<file path="src/rtl/instr_fetch_unit.sv">
// Instruction fetch front end: sequential word fetch over a valid/ready channel,
// in-order response collection into a prefetch FIFO, and redirect flushing.
module instr_fetch_unit #(
  parameter logic [31:0] RESET_PC = 32'h0000_0000,
  parameter int unsigned DEPTH    = 4
) (
  input  logic        clk,
  input  logic        rst_n,
  output logic        imem_req_valid,
  input  logic        imem_req_ready,
  output logic [31:0] imem_addr,
  input  logic        imem_rsp_valid,
  input  logic [31:0] imem_rdata,
  input  logic        redirect_valid,
  input  logic [31:0] redirect_pc,
  output logic        instr_valid,
  input  logic        instr_ready,
  output logic [31:0] instr,
  output logic [31:0] instr_pc
);
  localparam int unsigned PW = $clog2(DEPTH);
  localparam int unsigned CW = PW + 1;

  logic [31:0]   fetch_pc;
  logic [31:0]   rsp_pc;
  logic [31:0]   pc_mem   [DEPTH];
  logic [31:0]   word_mem [DEPTH];
  logic [PW-1:0] rd_ptr;
  logic [PW-1:0] wr_ptr;
  logic [CW-1:0] count;
  logic [CW-1:0] outstanding;
  logic [CW-1:0] drop_cnt;
  logic [CW:0]   occupancy;
  logic          req_fire;
  logic          push;
  logic          pop;

  assign occupancy      = {1'b0, count} + {1'b0, outstanding};
  assign imem_req_valid = rst_n && !redirect_valid && (occupancy < (CW+1)'(DEPTH));
  assign imem_addr      = fetch_pc;
  assign req_fire       = imem_req_valid && imem_req_ready;

  assign push = imem_rsp_valid && (drop_cnt == '0) && !redirect_valid;
  assign pop  = instr_valid && instr_ready && !redirect_valid;

  assign instr_valid = (count != '0);
  assign instr       = instr_valid ? word_mem[rd_ptr] : '0;
  assign instr_pc    = instr_valid ? pc_mem[rd_ptr]   : '0;

  always_ff @(posedge clk or negedge rst_n) begin
    if (!rst_n) begin
      fetch_pc    <= RESET_PC;
      rsp_pc      <= RESET_PC;
      rd_ptr      <= '0;
      wr_ptr      <= '0;
      count       <= '0;
      outstanding <= '0;
      drop_cnt    <= '0;
    end else begin
      outstanding <= outstanding + CW'(req_fire) - CW'(imem_rsp_valid);
      if (redirect_valid) begin
        fetch_pc <= {redirect_pc[31:2], 2'b00};
        rsp_pc   <= {redirect_pc[31:2], 2'b00};
        rd_ptr   <= '0;
        wr_ptr   <= '0;
        count    <= '0;
        // outstanding covers stale and live requests alike, so every one still
        // in flight (less the one returning now) becomes stale.
        drop_cnt <= outstanding - CW'(imem_rsp_valid);
      end else begin
        if (req_fire) fetch_pc <= fetch_pc + 32'd4;
        if (imem_rsp_valid && (drop_cnt != '0)) drop_cnt <= drop_cnt - CW'(1);
        if (push) begin
          wr_ptr <= wr_ptr + PW'(1);
          rsp_pc <= rsp_pc + 32'd4;
        end
        if (pop) rd_ptr <= rd_ptr + PW'(1);
        count <= count + CW'(push) - CW'(pop);
      end
    end
  end

  always_ff @(posedge clk) begin
    if (push) begin
      pc_mem[wr_ptr]   <= rsp_pc;
      word_mem[wr_ptr] <= imem_rdata;
    end
  end

endmodule

</file>
<file path="config.mk">
export PLATFORM = ihp-sg13g2
export DESIGN_NAME = instr_fetch_unit
export DESIGN_NICKNAME = d
export VERILOG_FILES = /design/src/rtl/instr_fetch_unit.sv
export SDC_FILE = /design/constraint.sdc
export NUM_CORES = 1
export LEC_CHECK = 0
export ABC_AREA = 1
export BUFFER_PORTS_ARGS = -buffer_cell sg13g2_buf_2
export CAP_MARGIN = 20
export CELL_PAD_IN_SITES_DETAIL_PLACEMENT = 1
export CELL_PAD_IN_SITES_GLOBAL_PLACEMENT = 1
export CORE_MARGIN = 25
export CORE_UTILIZATION = 35
export CTS_CLUSTER_DIAMETER = 40
export CTS_CLUSTER_SIZE = 8
export DETAILED_ROUTE_END_ITERATION = 10
export PLACE_DENSITY_LB_ADDON = 0.1
export SKIP_CTS_REPAIR_TIMING = 1
export SYNTH_ARGS = -nofsm -noshare
export SYNTH_HDL_FRONTEND = slang
export SYNTH_SLANG_ARGS = --single-unit
export TNS_END_PERCENT = 10
</file>
<file path="constraint.sdc">
create_clock -name clk -period 3.95 [get_ports clk]
set_input_delay 0.79 -clock clk [delete_from_list [all_inputs] [get_ports clk]]
set_output_delay 0.79 -clock clk [all_outputs]
set_load 0.03 [all_outputs]
</file>
==> results of run 1 <==
==> worst min path at each step <==
| stage | slack (ns) | cells after the start | endpoint | startpoint |
|---|---|---|---|---|
| 6_report | 0.28 | 2 | word_mem[1][8] | word_mem[1][8] |
| 5_1_grt | 0.30 | 2 | pc_mem[1][28] | pc_mem[1][28] |
| 4_1_cts | 0.29 | 2 | word_mem[1][8] | word_mem[1][8] |
| 3_5_place_dp | 0.28 | 2 | pc_mem[1][28] | pc_mem[1][28] |
| 3_3_place_gp | 0.27 | 2 | word_mem[0][24] | word_mem[0][24] |
| 2_1_floorplan | 0.26 | 2 | rd_ptr[1] | rd_ptr[1] |
==> kinds of logic (layout without fill, tap and decap cells) <==
logic type	count (synthesis)	in the layout	synth area share (%)
flip-flops	321	321	55.4
AND/OR/NAND/NOR	602	602	17.5
buffers and inverters	304	710	6.69
AO/OA/AOI/OAI	572	572	18.6
XOR/XNOR	35	35	1.79
other	2	252	0.0511
==> flip-flops by register name, summed over array words and instances (netlist names) <==
name	flops
count	3
drop_cnt	3
imem_addr	30
outstanding	3
pc_mem	120
rd_ptr	2
rsp_pc	30
word_mem	128
wr_ptr	2
==> power breakdown <==
part / switching [mW] / internal, mW
registers: 0.229 / 5.26
logic: 1.41 / 0.798
clock network: 1.57 / 4.42
==> layer usage <==
layer,up-vias,share of wire (%)
Metal1,7339,-
Metal3,102,46
Metal4,0,1.3
Metal2,6245,53
Metal5,-,0
==> through the flow <==
step,std cells,setup slack (ns),cell area [µm²]
6_report,2492,0.987,38000
5_1_grt,2492,0.576,38000
4_1_cts,2492,0.732,38000
3_5_place_dp,2316,0.995,32200
3_3_place_gp,2316,1.10,32200
2_1_floorplan,2086,1.49,30200
==> tightest hold or removal path, cell delays in order (launching register included) <==
cell      delay, ns
dfrbpq_1       0.17
nand2_1        0.04
o21ai_1        0.04
==> final cells by class <==
type | instances | share of cell area [%]
repair buffers | 361 | 7.75
clock buffers | 124 | 14.2
flip-flops and latches | 321 | 41.4
tie cells | 252 | 4.82
multi-input cells | 1209 | 28.3
inverters | 173 | 2.49
clock inverters | 52 | 0.984
==> Yosys cell counts (2+ instances only) <==
cell type and n:
inv_1 171, nor2_1 26, nand4_1 7, xor2_1 8, nor2_2 3, nand2b_1 131
nand3_1 87, nand2_1 316, nor3_1 7, xnor2_1 27, nand2_2 5, a22oi_1 40
dfrbpq_1 321, inv_2 2, nand3b_1 5, nor3_2 10, a21o_1 3, buf_1 130
nor2b_1 2, a21oi_1 161, o21ai_1 367
==> placed cells by master (no fill, tap or decap) <==
master      n
o21ai_1   367
inv_2      25
xor2_1      8
a21o_1      3
a221oi_1    1
nor2_1     26
inv_1     191
nor2b_2     1
dfrbpq_1  321
buf_4       1
nor2_2      3
buf_16    114
tielo       4
buf_2     164
nand2_2     5
buf_8      11
or2_1       1
a22oi_1    40
nand3_1    87
tiehi     248
inv_4       9
nor2b_1     2
a21oi_1   161
nand2b_1  131
nand2_1   316
xnor2_1    27
nor3_1      7
nand4_1     7
nor3_2     10
and3_1      1
nand3b_1    5
buf_1     195
==> flow_metrics.py, run 1 <==
metrics = {
    "critical_path": {
        "cp_cell_sequence": "inv_2, nor3_2, nand4_1, nor3_2, nand4_1, nor3_2, nand4_1, nor3_2, nand3_1, nor3_2, nand3_1, nor3_2, nand2_2, nand2_1, nand3_1, nand3_1",
        "r2r_end": "rsp_pc[31]",
        "cp_num_buf_inv": 1,
        "cp-start-kind": "flop",
        "crit_top_cell": "nor3_2",
        "crit_arrival_ns": 3.17,
        "path_depth": 16,
        "critPathCapture": "rsp_pc[31]",
        "cp_top_family": "simple AND/OR/NAND/NOR gates",
        "regToRegSetupSlack_ns": 0.99,
        "reg2reg_from": "rsp_pc[5]",
        "slowest_stage": "nand4_1",
        "worstPathRequired_ns": 4.16,
        "r2r_cells": 16,
        "crit_start": "rsp_pc[5]",
        "slowest_delay_ns": 0.31,
        "worst-setup-path-type": "reg2reg",
        "worstPathMaxFanout": 5,
        "endpoint_kind": "flop",
    },
    "logic_synthesis": {
        "synth_cell_types": 28,
        "ys_seq_area_share_pct": 55.4,
        "synth-main-ff-cell": "dfrbpq_1",
        "synthCells": 1836,
        "yosysTopAreaCellShare_pct": 55.4,
        "yosysWarningCount": 1,
        "synth_area_leaders": "dfrbpq_1, o21ai_1, nand2_1",
        "synth_seq_cells": 321,
        "yosysTopAreaCell": "dfrbpq_1",
        "syn_area_per_cell_um2": 15.5,
        "synth_area_um2": 28400,
    },
    "outcome": {
        "status": "finished with violations",
        "violations": "fanout limit",
    },
    "global_routing": {
        "grt_start_max_net_pins": 17,
        "grt_pass1_wl_um": 101000,
        "use_metal3_pct": 12.6,
        "use_metal2_pct": 18.0,
        "globalRouteTotalUtil_pct": 7.52,
        "grt_pass1_vias": 15000,
        "antenna_found_initial": 0,
        "grt.busiest_layer": "Metal2",
        "use_metal4_pct": 0,
        "grt_overflow": 0,
    },
    "cts": {
        "cts_sinks": 321,
        "clk_pin_slew_ns": 0.02,
        "clock_latency_ns": 0.33,
        "clock_path_buffers": 3,
        "cts_tree": "done",
        "numCtsBuffers": 103,
        "clk_root_buffer_cell": "buf_16",
        "h-tree-depth": 4,
    },
    "layout": {
        "area_growth_syn_to_layout_pct": 33.8,
        "multi_input_area_um2": 10800,
        "regArea_um2": 15700,
        "fin_util_pct": 47.8,
        "antennaDiodeCount": 0,
        "drive_gt1_share_pct": 13.8,
        "n_fill_cell": 5436,
        "nets": 2491,
    },
    "placement": {
        "routabilityCongestion": 0.510,
        "io_buffers": 161,
        "hpwl_um": 48200,
    },
    "run": {
        "maxCapViolCount": 0,
    },
    "routing": {
        "metal2Wirelength_um": 33700,
        "wl_metal4_um": 830,
        "wl_um": 64100,
        "metal3WireLength_um": 29600,
        "first_pass_iters": 4,
        "drc": 0,
        "drt_iter0_drc": 533,
        "ant_nets": 0,
        "wl_per_cell_um": 25.7,
        "via_per_inst": 5.49,
        "dr_total_vias": 13700,
    },
    "floorplan": {
        "die_h_um": 335,
        "dieArea_um2": 112000,
        "start_util_pct": 35.7,
        "fp.dieW_um": 335,
        "core_area_um2": 79500,
        "io-pin-count": 168,
        "nWellTaps": 0,
        "rows": 74,
    },
    "power": {
        "finalPower_mw": 13.7,
        "vdd.ir_drop.worst_mv": 14.4,
        "p_per_area_nw_per_um2": 360,
        "p_leak_nw": 2630,
    },
    "timing": {
        "finalSetupViolations": 0,
        "clock_skew_ns": 0.0106,
        "relSlewSlack_pct": 57.0,
        "whs_ns": 0.281,
        "fin_setup_tns_ns": 0,
        "final_max_slew_viol_count": 0,
        "min_period_ns": 2.96,
        "rsz0062_at_grt": "no",
        "hold_viol_final": 0,
        "drv_fanout": 1,
        "period_share_pct": 75.0,
        "tightest_slew_ns": 1.08,
        "clock.fmax_ghz": 0.337,
    },
    "worst_hold_path": {
        "worstHoldPathType": "reg2reg",
    },
}
(Power assumes the default switching activity.)
==> inputs of run 2 (changes only) <==
- ABC_AREA: 1 -> 0
- clock period: 3.95 -> 3 ns (I/O delays scaled with it)
==> run 2 against run 1 <==
Compared with the run above:
- the run still ends with fanout limit unresolved
- design area shrank 2.5%
- combinational power grew 6%
- core utilization shrank 1.1 points
- non-clock buffer count shrank 91
- hold slack gained 0.014 ns
- largest power group unchanged
==> flow_metrics.py, run 2 <==
metrics = {
    "global_routing": {
        "use_metal3_pct": 11.9,
        "grt_pass1_wl_um": 88100,
        "grt_pass1_vias": 11900,
        "grt_overflow": 0,
        "use_metal4_pct": 0.0190,
        "grt.busiest_layer": "Metal2",
        "antenna_found_initial": 0,
        "use_metal2_pct": 15.5,
        "grt_start_max_net_pins": 17,
        "globalRouteTotalUtil_pct": 6.77,
    },
    "placement": {
        "hpwl_um": 42600,
        "routabilityCongestion": 0.519,
        "dp_slack_ns": 0.690,
        "io_buffers": 161,
    },
    "timing": {
        "clock_skew_ns": 0.0102,
        "tightest_slew_ns": 0.532,
        "period_share_pct": 78.2,
        "drv_fanout": 1,
        "min_period_ns": 2.35,
        "finalSetupViolations": 0,
        "whs_ns": 0.295,
        "rsz0062_at_grt": "no",
        "relSlewSlack_pct": 78.8,
        "final_max_slew_viol_count": 0,
        "clock.fmax_ghz": 0.426,
        "worst_slack_ns": 0.653,
        "hold_viol_final": 0,
        "fin_setup_tns_ns": 0,
    },
    "routing": {
        "wl_metal4_um": 161,
        "first_pass_iters": 4,
        "wl_um": 57600,
        "ant_nets": 0,
        "wl_per_cell_um": 32.6,
        "drc": 0,
        "metal3WireLength_um": 27600,
        "via_per_inst": 5.76,
        "metal2Wirelength_um": 29700,
        "dr_total_vias": 10200,
        "drt_iter0_drc": 393,
    },
    "floorplan": {
        "fp.dieW_um": 334,
        "start_util_pct": 35.6,
        "dieArea_um2": 112000,
        "die_h_um": 334,
        "rows": 74,
        "nWellTaps": 0,
        "core_area_um2": 79400,
        "io-pin-count": 168,
    },
    "worst_hold_path": {
        "whs_path_depth": 2,
        "worstHoldPathType": "reg2reg",
        "holdPathEnd": "pc_mem[2][8]",
        "min_from": "pc_mem[2][8]",
    },
    "logic_synthesis": {
        "synth_most_common_cell": "dfrbpq_1",
        "synth_common_cells": "dfrbpq_1, mux2_1, and2_1",
        "syn_area_per_cell_um2": 23.7,
        "synth_area_leaders": "dfrbpq_1, mux2_1, mux4_1",
        "synthCells": 1193,
        "yosysWarningCount": 1,
        "ys_seq_area_share_pct": 55.6,
        "synth_area_um2": 28300,
        "yosysTopAreaCell": "dfrbpq_1",
        "synth-main-ff-cell": "dfrbpq_1",
        "yosysTopAreaCellShare_pct": 55.6,
        "synth_cell_types": 36,
        "synth_seq_cells": 321,
    },
    "layout": {
        "n_fill_cell": 4866,
        "max_flop_register": "word_mem",
        "layout.cells.most_common": "dfrbpq_1",
        "drive_gt1_share_pct": 18.7,
        "largest_register_ffs": 128,
        "layout_common_cells": "dfrbpq_1, mux2_1, tiehi, buf_2, buf_16",
        "regArea_um2": 15700,
        "multi_input_area_um2": 11400,
        "nets": 1766,
        "area_growth_syn_to_layout_pct": 31.0,
        "antennaDiodeCount": 0,
        "reg_top3": "word_mem (128), pc_mem (120)",
    },
    "critical_path": {
        "cp-start-kind": "flop",
        "cp_cell_sequence": "buf_2, buf_1, mux4_1, and2_1, buf_2",
        "slowest_stage": "buf_1",
        "slowest_delay_ns": 0.38,
        "worstPathRequired_ns": 2.40,
        "endpoint_kind": "output port",
        "regToRegSetupSlack_ns": 1.21,
        "path_depth": 5,
        "reg2reg_from": "imem_addr[14]",
        "worstPathMaxFanout": 8,
        "crit_arrival_ns": 1.75,
        "worst-setup-path-type": "reg2out",
        "cp_top_family": "buffers and inverters",
        "r2r_end": "imem_addr[28]",
        "cp_num_buf_inv": 3,
        "r2r_cells": 5,
        "crit_top_cell": "buf_2",
    },
    "cts": {
        "clock_latency_ns": 0.33,
        "cts_sinks": 321,
        "cts_tree": "done",
        "clock_path_buffers": 3,
        "clk_pin_slew_ns": 0.02,
        "clk_root_buffer_cell": "buf_16",
        "numCtsBuffers": 99,
        "h-tree-depth": 4,
    },
    "power": {
        "p_leak_nw": 2810,
        "finalPower_mw": 17.9,
        "p_per_area_nw_per_um2": 483,
        "vdd.ir_drop.worst_mv": 3.58,
    },
    "run": {
        "maxCapViolCount": 0,
    },
    "outcome": {
        "violations": "fanout limit",
        "status": "finished with violations",
    },
}
-- run 2: area by class of cell --
class | instances | share of cell area (%)
Clock inverter | 48 | 0.906
Timing Repair Buffer | 270 | 6.13
Tie cell | 252 | 4.94
Multi-Input combinational cell | 737 | 30.7
Sequential cell | 321 | 42.5
Inverter | 15 | 0.220
Clock buffer | 125 | 14.7
-- run 2: report_power, final --
group / internal [mW] / switching (mW) / total [mW]
clock network: 5.83 / 2.04 / 7.88
logic: 1.36 / 0.980 / 2.34
registers: 7.24 / 0.432 / 7.67
-- run 2: logic make-up (layout without fill, tap and decap cells) --
group                     count (synthesis)  in the layout  synth area share (%)
xor gates and xnor gates                 49             49                  2.52
AOI/OAI and AO/OA                        62             62                  2.11
and+or+nand+nor                         292            292                  9.75
other                                     2            252                0.0514
muxes                                   334            334                  25.8
DFF                                     321            321                  55.6
buffers and inverters                   133            458                  4.11
-- run 2: through the flow --
step	utilization, %	cell area [µm²]	cells
2_1_floorplan	-	30100	1443
3_3_place_gp	39.4	31300	1595
3_5_place_dp	39.4	31300	1595
4_1_cts	46.7	37000	1768
5_1_grt	46.7	37000	1768
6_report	46.7	37000	1768
-- run 2: worst register-to-register path, delay by kind of cell (launching register included) --
| family | cells | stage delay, ns |
|---|---|---|
| muxes | 1 | 0.21 |
| and+or+nand+nor | 4 | 1.23 |
| DFF | 1 | 0.23 |
-- run 2: how the worst max path moves through the flow --
| stage | start | end |
|---|---|---|
| 6_report | rd_ptr[0] | instr_pc[25] |
| 5_1_grt | rd_ptr[0] | instr_pc[25] |
| 4_1_cts | rd_ptr[0] | instr_pc[22] |
| 3_5_place_dp | imem_rsp_valid | word_mem[0][25] |
| 3_3_place_gp | rst_n | imem_addr[19] |
| 2_1_floorplan | rd_ptr[0] | instr[10] |
-- run 2: routing by layer --
metal	share of wire [%]	vias up
Metal1	-	5444
Metal2	52	4697
Metal3	48	37
Metal4	0.28	0
Metal5	0	-
